==> src/rtl/seg7_scan_ctrl.sv <==
// seg7_scan_ctrl: multiplexed common-anode seven-segment controller.
// A wide hex word is latched on rd_vld and scanned across DIGITS digits.
// A nibble window is selected statically (low/high) or by circular auto-scroll.
// Leading-zero blanking, per-digit decimal points and a blank mode are supported.
// Anode and segment outputs are registered and active-low.
module seg7_scan_ctrl #(
    parameter int DIGITS      = 4,
    parameter int BUF_NIBBLES = 6,
    parameter int REFRESH_DIV = 100000,
    parameter int SCROLL_DIV  = 50000000
) (
    input  logic                     clk_sys,
    input  logic                     rst,
    input  logic                     rd_vld,
    input  logic [4*BUF_NIBBLES-1:0] rd_data,
    input  logic [1:0]               mode,
    input  logic                     lz_blank,
    input  logic [DIGITS-1:0]        dp_mask,
    output logic [DIGITS-1:0]        SEG_SELECT_OUT,
    output logic [7:0]               HEX_OUT
);

    localparam int D_W   = (DIGITS > 1) ? $clog2(DIGITS) : 1;
    localparam int OFF_W = (BUF_NIBBLES > 1) ? $clog2(BUF_NIBBLES) : 1;
    localparam int RC_W  = $clog2(REFRESH_DIV);
    localparam int SC_W  = $clog2(SCROLL_DIV);

    localparam logic [1:0] MODE_LOW    = 2'b00;
    localparam logic [1:0] MODE_HIGH   = 2'b01;
    localparam logic [1:0] MODE_SCROLL = 2'b10;
    localparam logic [1:0] MODE_BLANK  = 2'b11;

    localparam logic [OFF_W-1:0] OFF_HIGH = OFF_W'(BUF_NIBBLES - DIGITS);
    localparam logic [OFF_W-1:0] OFF_LAST = OFF_W'(BUF_NIBBLES - 1);
    localparam logic [D_W-1:0]   DIG_LAST = D_W'(DIGITS - 1);
    localparam logic [RC_W-1:0]  RC_LAST  = RC_W'(REFRESH_DIV - 1);
    localparam logic [SC_W-1:0]  SC_LAST  = SC_W'(SCROLL_DIV - 1);

    logic [4*BUF_NIBBLES-1:0] data_q;
    logic [RC_W-1:0]          ref_cnt;
    logic [D_W-1:0]           dig_idx;
    logic [SC_W-1:0]          scr_cnt;
    logic [OFF_W-1:0]         off_q;
    logic [1:0]               prev_mode;

    logic [OFF_W-1:0]  off_eff;
    logic [3:0]        show_nib;
    logic              nz_above;
    logic              blank_dig;
    int                pos;
    logic [DIGITS-1:0] seg_nxt;
    logic [7:0]        hex_nxt;

    // Active-low segment pattern {g,f,e,d,c,b,a} for one hex nibble.
    function automatic logic [6:0] hex7(input logic [3:0] n);
        case (n)
            4'h0: hex7 = 7'h40;
            4'h1: hex7 = 7'h79;
            4'h2: hex7 = 7'h24;
            4'h3: hex7 = 7'h30;
            4'h4: hex7 = 7'h19;
            4'h5: hex7 = 7'h12;
            4'h6: hex7 = 7'h02;
            4'h7: hex7 = 7'h78;
            4'h8: hex7 = 7'h00;
            4'h9: hex7 = 7'h10;
            4'hA: hex7 = 7'h08;
            4'hB: hex7 = 7'h03;
            4'hC: hex7 = 7'h46;
            4'hD: hex7 = 7'h21;
            4'hE: hex7 = 7'h06;
            default: hex7 = 7'h0E;
        endcase
    endfunction

    // Data latch: capture the hex word whenever a read strobe arrives, in any mode.
    // NOTE: sequential state uses non-blocking (<=) so every register samples pre-edge values.
    always_ff @(posedge clk_sys or posedge rst) begin
        if (rst) begin
            data_q <= '0;
        end else if (rd_vld) begin
            data_q <= rd_data;
        end
    end

    // Refresh scan: each digit slot lasts REFRESH_DIV cycles, digits cycle 0..DIGITS-1.
    always_ff @(posedge clk_sys or posedge rst) begin
        if (rst) begin
            ref_cnt <= '0;
            dig_idx <= '0;
        end else if (ref_cnt == RC_LAST) begin
            ref_cnt <= '0;
            dig_idx <= (dig_idx == DIG_LAST) ? '0 : dig_idx + 1'b1;
        end else begin
            ref_cnt <= ref_cnt + 1'b1;
        end
    end

    // Window offset and scroll timer; entering scroll mode restarts from offset 0.
    always_ff @(posedge clk_sys or posedge rst) begin
        if (rst) begin
            off_q     <= '0;
            scr_cnt   <= '0;
            prev_mode <= MODE_BLANK;
        end else begin
            prev_mode <= mode;
            case (mode)
                MODE_LOW:  off_q <= '0;
                MODE_HIGH: off_q <= OFF_HIGH;
                MODE_SCROLL: begin
                    if (prev_mode != MODE_SCROLL) begin
                        off_q   <= '0;
                        scr_cnt <= '0;
                    end else if (scr_cnt == SC_LAST) begin
                        scr_cnt <= '0;
                        off_q   <= (off_q == OFF_LAST) ? '0 : off_q + 1'b1;
                    end else begin
                        scr_cnt <= scr_cnt + 1'b1;
                    end
                end
                default: ;
            endcase
        end
    end

    // Offset seen by the output stage this cycle, so a mode change shows on the next edge.
    always_comb begin
        case (mode)
            MODE_LOW:    off_eff = '0;
            MODE_HIGH:   off_eff = OFF_HIGH;
            MODE_SCROLL: off_eff = (prev_mode != MODE_SCROLL) ? '0 : off_q;
            default:     off_eff = off_q;
        endcase
    end

    // Select the current digit's nibble and detect all-zero nibbles from here upward.
    // NOTE: every output of this block gets a default first, so no latch is inferred.
    always_comb begin
        show_nib = '0;
        nz_above = 1'b0;
        pos      = 0;
        for (int j = 0; j < DIGITS; j++) begin
            pos = int'(off_eff) + j;
            if (pos >= BUF_NIBBLES) pos = pos - BUF_NIBBLES;
            if (j >= int'(dig_idx) && data_q[4*pos +: 4] != 4'h0) nz_above = 1'b1;
            if (j == int'(dig_idx)) show_nib = data_q[4*pos +: 4];
        end
        blank_dig = (mode == MODE_LOW || mode == MODE_HIGH) && lz_blank &&
                    (dig_idx != '0) && !nz_above;
    end

    // Next anode/segment values for the digit currently being scanned.
    always_comb begin
        if (mode == MODE_BLANK || blank_dig) begin
            seg_nxt = '1;
            hex_nxt = 8'hFF;
        end else begin
            seg_nxt = ~(DIGITS'(1) << dig_idx);
            hex_nxt = {~dp_mask[dig_idx], hex7(show_nib)};
        end
    end

    // Registered board outputs; dark while in reset.
    always_ff @(posedge clk_sys or posedge rst) begin
        if (rst) begin
            SEG_SELECT_OUT <= '1;
            HEX_OUT        <= 8'hFF;
        end else begin
            SEG_SELECT_OUT <= seg_nxt;
            HEX_OUT        <= hex_nxt;
        end
    end

endmodule

==> config.mk <==
export PLATFORM = ihp-sg13g2
export DESIGN_NAME = seg7_scan_ctrl
export DESIGN_NICKNAME = d
export VERILOG_FILES = /design/src/rtl/seg7_scan_ctrl.sv
export SDC_FILE = /design/constraint.sdc
export NUM_CORES = 1
export LEC_CHECK = 0
export BUFFER_PORTS_ARGS = -buffer_cell sg13g2_buf_2
export CELL_PAD_IN_SITES_DETAIL_PLACEMENT = 0
export CELL_PAD_IN_SITES_GLOBAL_PLACEMENT = 2
export CORE_ASPECT_RATIO = 1.4
export CORE_MARGIN = 20
export CORE_UTILIZATION = 40
export DETAILED_ROUTE_END_ITERATION = 12
export PLACE_DENSITY = 0.86
export SYNTH_ARGS = -nofsm -noshare
export SYNTH_HDL_FRONTEND = slang
export SYNTH_SLANG_ARGS = --single-unit
export TNS_END_PERCENT = 10
==> constraint.sdc <==
create_clock -name clk_sys -period 5.3 [get_ports clk_sys]
set_input_delay 1.06 -clock clk_sys [delete_from_list [all_inputs] [get_ports clk_sys]]
set_output_delay 1.06 -clock clk_sys [all_outputs]
set_load 0.02 [all_outputs]
# Word level (Yosys, flattened, before mapping)
# Memory sizes are Yosys's and may differ from the RTL's.
# Index checks and enable logic that the tools add are counted.
[classes] n_addsub=11 order_cmp=8 n_eq_ne=12 shifts=5 n_mux=26 n_bitwise=2 n_reduce_logical=18
[ops] op="indexed part select 24 x 32 -> 4 bit" n=4
[ops] op="two-way mux 30 bit" n=4
[ops] op="two-way mux 26 bit" n=2
[ops] op="adder 26 x 1 -> 26 bit (second input constant)" n=1
[ops] op="== test 26 bit (second input constant)" n=1
[ops] op="two-way mux 4 bit" n=5
[ops] op="one-hot mux 3 bit (3 select lines)" n=2
[ops] op="adder 17 x 1 -> 17 bit (second input constant)" n=1
[ops] op="== test 17 bit (second input constant)" n=1
[ops] op="two-way mux 17 bit" n=1
[ops] op="nonzero test 4 bit" n=4
[ops] op="subtractor 4 x 3 -> 5 bit (second input constant)" n=3
[ops] op="greater-or-equal comparator 4 x 3 -> 1 bit (second input constant)" n=3
[ops] op="two-way mux 3 bit" n=4
[ops] op="adder 3 x 2 -> 4 bit (second input constant)" n=2
[ops] op="two-way mux 8 bit" n=1
[ops] op="== test 2 bit (second input constant)" n=3
[ops] op="logical AND 1 bit" n=6
[ops] op="two-way mux 1 bit" n=5
[ops] op="adder 3 x 1 -> 4 bit (second input constant)" n=1
[ops] op="== test 2 bit (first input constant)" n=2
[ops] op="greater-or-equal comparator 1 x 2 -> 1 bit (first input constant)" n=2
[ops] op="logical NOT 2 bit" n=2
[ops] op="inverter 4 bit" n=1
[ops] op="other kinds (20)" n=21
[totals] reg_bits=86 rom_bits=112 out_inout_bits=12 elab_cells=91 memories=1
[memory_table] name="(name not given)" depth=16 width=7 rd=1 rd_clocked_by_memory_dff=0 wr=0 line="56" source="case (n)"

# Longest topological paths before layout
# Gate-level depths: netlist (run 1).
[logic_depth] ltp_word=16 mapped_depth=14 ltp_nobuf=9

# Worst setup path after synthesis (run 1)
# Ideal clock, no wire load.
[synth_path] path_kind="in2reg" start="input mode[1]" end="register HEX_OUT[3]" setup_ps=119 t_arrival_ps=2479 slack_ps=2702 stages=13 path_buffers=5 cell_sequence="buf_8 -> and2_2 -> buf_8 -> o21ai_1 -> buf_8 -> buf_8 -> mux2_1 -> nor2_1 -> or4_1 -> a221oi_1 -> buf_8 -> mux4_1 -> nor2_2"
[synth_between] elab_chain_cells=15
[synth_lines] element="start, declared" line="16" source="input logic [1:0] mode,"
[synth_lines] element="branches (longest 14 deep; another with memory read (16 x 7 bit))"
[synth_lines] element="two-way mux 8 bit *" line="154" source="if (mode == MODE_BLANK || blank_dig) begin"
[synth_lines] element="end signal, assigned" line="170" source="HEX_OUT <= hex_nxt;"
[synth_lines] element="end, declared" line="20" source="output logic [7:0] HEX_OUT"
# Every way passes the cells marked *.
# A chain may end at the register's enable or synchronous reset.

# Final worst setup path (run 1)
# Ends and elaborated chain as after synthesis.

==> flow_summary_export.csv, run 1 <==
group,metric,value,unit
outcome,status,"finished with violations",
outcome,violations,"max-fanout violations",
sta,worstMarginPinSlew,0.553,ns
placement,dp_hpwl,13500,µm
synthesis,synth_ff_type,"dfrbpq_1",
setup_path,crit_family,"buffers and inverters",
global_route,grt_use_total,6.34,%
cells_and_area,syn_to_final_growth,8.69,%
sta,hold_viol_final,0,
power_and_ir_drop,p_leak,852,nW
run,max-cap-violations,0,
power_and_ir_drop,powerDensity,169,mW/mm²
power_and_ir_drop,switching_share,17.9,%
cts,h-tree-depth,4,
setup_path,crit_slowest_cell,"buf_1",
cells_and_area,final_common_cell,"dfrbpq_1",
power_and_ir_drop,intPower,1.44,mW
cells_and_area,finish.utilization,44.8,%
synthesis,syn-cell-area,0.00952,mm²
routing,vias,4293,
sta,period_needed,3.19,ns
global_route,grt_pass1_wl,27100,µm
cts,cts_setup_buffers,0,
cts,cts_tree,"built",
die,initial_utilization,41.2,%
die,die_y,223,µm
placement,port_buffers,45,
routing,dr.pass1.iters,5,
global_route,grt_max_degree,17,
placement,dp_cells,610,
cells_and_area,antenna_cells,0,
setup_path,cpPeakStageDelay,0.26,ns
synthesis,ys_warn_count,1,
sta,rsz0062_at_grt,"false",
power_and_ir_drop,power.share.sequential,52.8,%
setup_path,crit_path_max_fanout,8,
global_route,antenna_found_initial,0,
setup_path,critPathKind,"in2reg",
routing,vias_per_cell,6.74,
global_route,first_global_vias,4177,
power_and_ir_drop,p_total,1.75,mW
die,taps,0,
hold_path,hp-class,"reg2reg",
setup_path,crit_required,5.48,ns
routing,drc_errors,0,
synthesis,synth_seq_cells,86,
sta,slew_headroom,78.0,%
synthesis,synth.avg_cell_area,16.8,µm²
synthesis,syn_inst,568,
routing,drtIter0Drc,313,
die,core.rowCount,47,
power_and_ir_drop,pwr-share-comb,9.3,%
setup_path,cp_common_cell,"buf_1",
setup_path,path_cells,"buf_2 -> buf_1 -> and2_2 -> o21ai_1 -> buf_1 -> buf_1 -> mux2_1 -> a221oi_1 -> a21oi_1 -> a22oi_1 -> buf_1 -> and2_2 -> mux4_1 -> nor2_2",
cells_and_area,layout-drive-gt1-share,12.4,%
sta,drv_slew,0,
die,core,0.0231,mm²
cells_and_area,nFillCells,1382,
cts,clock-root-buffer,"buf_8",
sta,drv_fanout,1,
power_and_ir_drop,clockPowerShare,37.9,%
synthesis,synthesis.nets,602,
die,ios,46,
cells_and_area,nNetsFinal,663,
sta,fmax,314,MHz
placement,postPlaceCellArea,0.00954,mm²
die,die_area,0.0379,mm²
setup_path,start_kind,"input port",
die,die_x,170,µm
cts,cts-buffers-inserted,17,
cts,clock_latency,0.30,ns
routing,ant_nets,0,
setup_path,path_buf_inv,5,
sta,setup_tns,0,ns
setup_path,end_kind,"flip-flop",
routing,wl_per_cell,27.0,µm
setup_path,arrival,3.37,ns
cts,cts.clk_slew.worst_paths,0.03,ns
cts,holdBufCountCts,0,
synthesis,yosysSeqAreaShare,44.3,%
cts,clockBufferDepth,2,
cts,cts_resized,0,
global_route,gr-total-overflow,0,
placement,gp_congestion,0.524,
sta,period_share,60.2,%
sta,setup_violations,0,
synthesis,ys_types,39,
power_and_ir_drop,vdd_drop_max,1940,µV
routing,wl,17200,µm
cells_and_area,final_cells,637,
cts,cts_num_sinks,86,
power_and_ir_drop,p_sw,0.314,mW
cells_and_area,design_area,0.0103,mm²
cells_and_area,layout_common_cells,"86 x dfrbpq_1, 57 x o21ai_1, 55 x nand2_1",
sta,finClkSkew,0.00573,ns
## routing by layer
layer   vias to the layer above  GRT usage [%]  routed length, µm
Metal4                        2          0.450                907
Metal2                     1964           17.2               9550
Metal5                        -              0                  4
Metal3                      146           8.78               6740
Metal1                     2181              -                  -
## area by class of cell
type	count	area (µm²)	area share, %
inverters	33	181	1.75
clock buffers	17	749	7.24
flip-flops and latches	86	4210	40.7
multi-input cells	408	4460	43.1
clock inverters	10	54.4	0.526
repair buffers	83	684	6.61
## synth_stat cells (all sizes together), types with 14 or more instances
master | instances | area, µm²
dfrbpq | 86 | 4210
nor2 | 46 | 345
a221oi | 14 | 203
inv | 33 | 181
nor3 | 15 | 158
nand3 | 17 | 154
mux2 | 38 | 689
a21oi | 26 | 247
o21ai | 57 | 517
xnor2 | 16 | 232
and2 | 23 | 216
nand2 | 56 | 410
buf | 41 | 660
## cells by family after synthesis
group,synth area share (%)
and+or+nand+nor,21.7
muxes,8.85
xor gates and xnor gates,4.12
DFF,44.3
buffers and inverters,8.85
AOI/OAI and AO/OA,12.2
## registers in the layout (all words and copies together), names as in the netlist
signal          count
HEX_OUT             8
SEG_SELECT_OUT      4
data_q             24
dig_idx             2
off_q               3
prev_mode           2
ref_cnt            17
scr_cnt            26
## final timing paths
check                                        from                      end  slack [ns]  cells after the start
min in group asynchronous                     rst  scr_cnt[21]$_DFFE_PP0P_        1.03                      2
max                                       mode[1]     HEX_OUT[3]$_DFF_PP1_        2.11                     14
max reg2reg                prev_mode[0]$_DFF_PP1_     HEX_OUT[3]$_DFF_PP1_        2.71                     12
min                          ref_cnt[4]$_DFF_PP0_     ref_cnt[4]$_DFF_PP0_        0.28                      1
max in group asynchronous                     rst  scr_cnt[16]$_DFFE_PP0P_        3.48                      5
min reg2reg                  ref_cnt[4]$_DFF_PP0_     ref_cnt[4]$_DFF_PP0_        0.28                      1
## metrics by stage
stage / hold WS, ns / worst slack [ns]
2_1_floorplan: 0.255 / 2.54
3_3_place_gp: 0.266 / 1.94
3_5_place_dp: 0.270 / 1.86
4_1_cts: 0.279 / 2.19
5_1_grt: 0.299 / 1.96
6_report: 0.276 / 2.11
## power groups by stage
stage / logic [mW] / clock network [mW] / registers [mW]
2_1_floorplan: 0.135 / 0 / 0.929
5_1_grt: 0.179 / 0.699 / 0.929
4_1_cts: 0.163 / 0.674 / 0.926
3_3_place_gp: 0.160 / 0 / 0.933
6_report: 0.162 / 0.664 / 0.926
3_5_place_dp: 0.162 / 0 / 0.934
(Power assumes the default switching activity.)
==> run 2, diff against run 1 <==
- ABC_AREA: not set -> 1
- CORE_UTILIZATION: 40 -> 34
- PLACE_DENSITY: 0.86 -> 0.84
- clock period: 5.3 -> 2.9 ns (I/O delays scaled with it)
==> run 2 against run 1 <==
Net effect: the run still ends with max-fanout violations unresolved; cell count grew 20%; non-clock buffer count decreased by 6; total power increased by 83%; register-to-register slack got worse by 1.9 ns; clock skew increased by 0.0029 ns; clock-buffer cell count is the same; sequential share of layout area is 0.18 points higher; sequential power rose by 83%; flip-flop and latch count unchanged; clock power grew 84%.
==> flow_summary_export.csv, run 2 <==
group,metric,value,unit
cells_and_area,antenna_cells,0,
setup_path,end_kind,"flip-flop",
synthesis,yosysSeqAreaShare,46.6,%
cts,h-tree-depth,4,
sta,drv_slew,0,
global_route,gr-total-overflow,0,
sta,slew_headroom,85.2,%
routing,dr.pass1.iters,4,
die,initial_utilization,34.9,%
setup_path,crit_required,3.07,ns
die,die_x,178,µm
routing,route.metal3.wl,6730,µm
power_and_ir_drop,power.share.sequential,52.5,%
setup_path,arrival,2.36,ns
cts,cts.clk_slew.worst_paths,0.03,ns
setup_path,r2r_setup_slack,0.86,ns
sta,worstMarginPinSlew,0.372,ns
global_route,grt_pass1_wl,26900,µm
placement,gp_congestion,0.519,
synthesis,ys_types,29,
die,ios,46,
synthesis,synth_top_cell_by_area,"dfrbpq_1",
cells_and_area,syn_to_final_growth,13.9,%
synthesis,yosys.cell_count.top_type,"nand2_1",
routing,ant_nets,0,
placement,dp_hpwl,13500,µm
synthesis,synth_ff_type,"dfrbpq_1",
cells_and_area,finish.utilization,39.7,%
setup_path,cpPeakStageDelay,0.19,ns
cts,cts_resized,0,
cells_and_area,design_area,0.0103,mm²
global_route,antenna_found_initial,0,
outcome,violations,"max-fanout violations",
cts,clock_latency,0.30,ns
setup_path,critPathKind,"in2reg",
sta,finClkSkew,0.00860,ns
setup_path,crit_slowest_cell,"nand3_1",
synthesis,syn_inst,678,
power_and_ir_drop,powerDensity,312,mW/mm²
setup_path,cp_common_cell,"nand2_1",
global_route,grt_use_total,5.69,%
cells_and_area,reg_top3,"scr_cnt x26, data_q x24, ref_cnt x17",
synthesis,ys_warn_count,1,
sta,timing.hold.ws,0.277,ns
synthesis,synth_seq_cells,86,
synthesis,synth.area.top_cells,"dfrbpq_1 47%, nand2_1 13%, o21ai_1 6.2%, nor2_1 6.0%, inv_1 5.7%",
power_and_ir_drop,clockPowerShare,37.9,%
cts,clockBufferDepth,2,
sta,period_needed,2.18,ns
cells_and_area,largest_register,"scr_cnt",
sta,drv_fanout,1,
power_and_ir_drop,switching_share,18.7,%
synthesis,synth.avg_cell_area,13.3,µm²
die,die_y,233,µm
synthesis,yosys.area.top_type_share,46.6,%
synthesis,ys_top_cells_by_count,"161 x nand2_1, 94 x inv_1, 86 x dfrbpq_1, 75 x nor2_1, 62 x o21ai_1",
routing,top_layer_used,"Metal4",
die,die_area,0.0414,mm²
routing,metal4_length,456,µm
routing,vias,4359,
die,core.rowCount,50,
sta,period_share,75.3,%
routing,vias_per_cell,5.71,
placement,port_buffers,45,
cts,clock-root-buffer,"buf_8",
routing,wl_per_cell,21.7,µm
routing,drtIter0Drc,204,
sta,hold_viol_final,0,
sta,setup_violations,0,
routing,wl,16600,µm
routing,drc_errors,0,
placement,dpl_worst_slack,0.409,ns
run,max-cap-violations,0,
power_and_ir_drop,p_total,3.21,mW
setup_path,crit_path_max_fanout,8,
cells_and_area,final_common_cell,"nand2_1",
sta,fmax,458,MHz
power_and_ir_drop,pwr-share-comb,9.6,%
cells_and_area,largest_reg_flops,26,
placement,postPlaceCellArea,0.00949,mm²
setup_path,path_cells,"buf_2 -> inv_1 -> nand2_2 -> nand2_2 -> buf_1 -> buf_1 -> nand2_1 -> nand2_1 -> nor2_1 -> nor2_1 -> nand2_1 -> nor2_1 -> nand2_1 -> nand2_1 -> nand2_1 -> nor3_1 -> nand3_1 -> nand2_2 -> nor2_1",
cts,cts_num_sinks,86,
outcome,status,"finished with violations",
synthesis,syn-cell-area,0.00904,mm²
global_route,first_global_vias,4397,
die,taps,0,
hold_path,hp-class,"reg2reg",
sta,setup_ws,0.716,ns
cts,cts_setup_buffers,0,
cells_and_area,final_cells,763,
cells_and_area,layout-drive-gt1-share,12.3,%
power_and_ir_drop,intPower,2.61,mW
power_and_ir_drop,p_sw,0.600,mW
power_and_ir_drop,vdd_drop_max,5690,µV
global_route,grt_max_degree,17,
synthesis,synthesis.nets,712,
sta,setup_tns,0,ns
setup_path,start_kind,"input port",
die,core,0.0259,mm²
cts,cts_tree,"built",
cts,cts-buffers-inserted,17,
placement,dp_cells,736,
power_and_ir_drop,p_leak,1020,nW
cts,holdBufCountCts,0,
cells_and_area,nNetsFinal,789,
cells_and_area,layout_common_cells,"161 x nand2_1, 104 x inv_1, 86 x dfrbpq_1",
sta,rsz0062_at_grt,"false",
routing,wl_metal2,9400,µm
run 2: changes by cell type after synthesis, moves of 18 or more:
| cell | previous run | this run |
|---|---|---|
| nand2_1 | 55 | 161 |
| mux2_1 | 38 | 4 |
| nor2_1 | 43 | 75 |
| and2_1 | 19 | 1 |
| nand3_1 | 17 | 54 |
| inv_1 | 32 | 94 |
run 2: path summary, 6_finish.rpt:
kind | cells past startpoint | start | endpoint
setup reg to reg | 12 | scr_cnt[1]$_DFFE_PP0P_ | scr_cnt[24]$_DFFE_PP0P_
min in group asynchronous | 3 | rst | off_q[1]$_DFFE_PP0P_
setup / recovery | 19 | mode[0] | HEX_OUT[6]$_DFF_PP1_
hold reg to reg | 1 | ref_cnt[3]$_DFF_PP0_ | ref_cnt[3]$_DFF_PP0_
hold / removal | 1 | ref_cnt[3]$_DFF_PP0_ | ref_cnt[3]$_DFF_PP0_
max in group asynchronous | 5 | rst | scr_cnt[10]$_DFFE_PP0P_
run 2: cell type report:
cell class	count	area (µm²)
inverter	99	548
clock buffer	17	749
timing repair buffer	77	644
fill	1696	15600
multi-input combinational	474	4090
clock inverter	10	54.4
sequential	86	4210
run 2: logic make-up after synthesis:
group	share of synthesized area (%)
XOR/XNOR	2.09
buffers and inverters	8.19
AO/OA/AOI/OAI	8.97
AND/OR/NAND/NOR	33.4
flip-flops	46.6
multiplexers	0.803
run 2: worst max-delay path, delay by kind of cell:
kind	cells	cell delay [ns]
buf+inv	4	0.45
simple gates	15	1.35
run 2: metal layers:
layer / vias to the layer above / track usage (%)
Metal5: - / 0
Metal4: 0 / 0
Metal3: 71 / 8.45
Metal2: 1905 / 15.0
Metal1: 2383 / -
run 2: power by group through the flow:
| stage | registers [mW] | logic, mW | clock network (mW) |
|---|---|---|---|
| 6_report | 1.69 | 0.310 | 1.22 |
| 5_1_grt | 1.69 | 0.353 | 1.30 |
| 4_1_cts | 1.69 | 0.314 | 1.25 |
| 3_5_place_dp | 1.70 | 0.314 | 0 |
| 3_3_place_gp | 1.70 | 0.311 | 0 |
| 2_1_floorplan | 1.70 | 0.220 | 0 |
==> run 3, diff against run 2 <==
- clock period: 2.9 -> 2 ns (I/O delays scaled with it)
==> run 3 against run 2 <==
Net effect: the flow still finishes with violations (max-fanout violations); register-to-register slack got worse by 0.69 ns; clock skew increased by 0.0058 ns; first-iteration DRC count decreased by 12%; utilization increased by 1.5 points; sequential power increased by 44%; clock power increased by 46%; worst setup slack got worse by 0.55 ns; critical path depth decreased by 2; cell area increased by 3.8%; flip-flop and latch count unchanged; largest power group unchanged.
==> flow_summary_export.csv, run 3 (synthesis results as in run 2) <==
group,metric,value,unit
sta,rsz0062_at_grt,"true",
setup_path,reg2reg_from,"ref_cnt[0]$_DFF_PP0_",
power_and_ir_drop,intPower,3.81,mW
cts,clock_latency,0.30,ns
cells_and_area,layout-drive-gt1-share,13.0,%
placement,port_buffers,45,
sta,hold_viol_final,0,
global_route,grt_pass1_wl,27800,µm
power_and_ir_drop,switching_share,18.9,%
die,ios,46,
routing,drc_errors,0,
cells_and_area,finish.utilization,41.2,%
cts,cts.clk_slew.worst_paths,0.03,ns
sta,drv_fanout,1,
sta,fmax,545,MHz
power_and_ir_drop,power.share.sequential,52.0,%
cells_and_area,layout_common_cells,"160 x nand2_1, 103 x inv_1, 86 x dfrbpq_1",
setup_path,start_kind,"flip-flop",
cells_and_area,nNetsFinal,833,
power_and_ir_drop,vdd_drop_max,10100,µV
power_and_ir_drop,pwr-share-comb,10.2,%
cts,h-tree-depth,4,
routing,vias,4488,
cells_and_area,nFillCells,1678,
cts,holdBufCountCts,0,
global_route,antenna_found_initial,0,
cells_and_area,largest_reg_flops,26,
cts,cts_tree,"built",
setup_path,cpPeakStageDelay,0.21,ns
cells_and_area,largest_register,"scr_cnt",
sta,setup_violations,0,
cts,cts_num_sinks,86,
placement,dp_hpwl,14000,µm
power_and_ir_drop,powerDensity,440,mW/mm²
setup_path,path_buf_inv,1,
setup_path,end_kind,"flip-flop",
global_route,grt_use_total,5.86,%
die,initial_utilization,34.9,%
die,core.rowCount,50,
sta,period_share,91.7,%
setup_path,critPathLaunch,"ref_cnt[0]$_DFF_PP0_",
setup_path,crit_path_max_fanout,4,
global_route,grt_max_degree,17,
power_and_ir_drop,clockPowerShare,37.9,%
routing,wl,17100,µm
cells_and_area,final_common_cell,"nand2_1",
global_route,first_global_vias,4535,
cts,cts-buffers-inserted,17,
setup_path,critPathKind,"reg2reg",
routing,vias_per_cell,5.56,
cells_and_area,syn_to_final_growth,18.2,%
cts,clock-root-buffer,"buf_8",
sta,period_needed,1.83,ns
routing,wl_per_cell,21.2,µm
setup_path,arrival,2.01,ns
setup_path,crit_required,2.17,ns
cells_and_area,antenna_cells,0,
placement,gp_congestion,0.516,
sta,slew_headroom,89.4,%
run,max-cap-violations,0,
outcome,status,"finished with violations",
outcome,violations,"max-fanout violations",
setup_path,path_cells,"nand3_1 -> nor2b_2 -> and2_1 -> nand2_2 -> nor2_2 -> nand2_2 -> nor2_1 -> nand2_1 -> inv_2 -> nand2_2 -> nor2_2 -> nand2_1 -> nor2_2 -> nand2_1 -> nor2_1 -> nor2_1 -> nor3_1",
power_and_ir_drop,p_leak,999,nW
cts,clockBufferDepth,2,
routing,ant_nets,0,
cells_and_area,reg_top3,"scr_cnt x26, data_q x24, ref_cnt x17",
sta,timing.hold.ws,0.257,ns
global_route,gr-total-overflow,0,
die,core,0.0259,mm²
die,taps,0,
sta,drv_slew,0,
hold_path,hp-class,"in2reg",
power_and_ir_drop,p_sw,0.886,mW
sta,worstMarginPinSlew,0.266,ns
hold_path,hold_start,"rd_data[12]",
die,die_x,178,µm
die,die_y,233,µm
routing,drtIter0Drc,179,
setup_path,crit_slowest_cell,"dfrbpq_1",
setup_path,crit_family,"simple AND/OR/NAND/NOR gates",
sta,finClkSkew,0.0144,ns
die,die_area,0.0414,mm²
routing,dr.pass1.iters,4,
## run 3: cell count changes in the layout (fill, tap and decap cells not counted), sizes merged
| cell | before | now |
|---|---|---|
| buf | 94 | 138 |
## run 3: timing repair
item	4_1_cts	5_1_grt
gates resized for setup	0	3
setup endpoints to repair	0	16
setup buffers	0	5
## run 3: worst reg2reg max path: cells and delay by family, from the launching register on
family / cells / stage delay, ns
buf+inv: 1 / 0.05
flops: 1 / 0.21
simple gates: 16 / 1.45
## run 3: cell type report
type	instances	area (µm²)	share of cell area [%]
Clock buffer	17	749	7.01
Clock inverter	10	54.4	0.509
Inverter	99	550	5.14
Multi-Input combinational cell	474	4100	38.4
Sequential cell	86	4210	39.4
Timing Repair Buffer	121	1020	9.57
## run 3: worst paths after layout
| check | depth (start not counted) | slack (ns) | end |
|---|---|---|---|
| max | 17 | 0.17 | ref_cnt[16]$_DFF_PP0_ |
| min | 3 | 0.26 | data_q[12]$_DFFE_PP0P_ |
| min reg2reg | 1 | 0.28 | ref_cnt[3]$_DFF_PP0_ |
| min in group asynchronous | 3 | 0.51 | scr_cnt[4]$_DFFE_PP0P_ |
| max reg2reg | 17 | 0.17 | ref_cnt[16]$_DFF_PP0_ |
| max in group asynchronous | 4 | 1.16 | data_q[18]$_DFFE_PP0P_ |
## run 3: routing by layer
| layer | vias to the layer above | global-route usage [%] | wire length (µm) |
|---|---|---|---|
| Metal1 | 2470 | - | - |
| Metal2 | 1955 | 15.9 | 9730 |
| Metal3 | 63 | 8.36 | 6810 |
| Metal4 | 0 | 0 | 570 |
| Metal5 | - | 0 | 0 |
## run 3: stage by stage
step / cells / TNS, ns / setup WS [ns] / instance area (µm²) / total power [mW]
floorplan: 678 / 0 / 0.212 / 9040 / 2.77
global placement: 775 / -1.06 / -0.124 / 9840 / 2.94
detailed placement: 775 / -0.844 / -0.0944 / 9840 / 2.95
CTS: 802 / 0 / 0.115 / 10600 / 4.74
global route: 807 / -0.166 / -0.0634 / 10700 / 4.89
finish: 807 / 0 / 0.167 / 10700 / 4.70
## run 3: power groups by stage
| stage | clock network [mW] | logic [mW] | registers (mW) |
|---|---|---|---|
| 2_1_floorplan | 0 | 0.318 | 2.46 |
| 4_1_cts | 1.82 | 0.486 | 2.44 |
| 6_report | 1.78 | 0.478 | 2.44 |
| 3_5_place_dp | 0 | 0.485 | 2.46 |
| 5_1_grt | 1.89 | 0.547 | 2.45 |
| 3_3_place_gp | 0 | 0.479 | 2.46 |
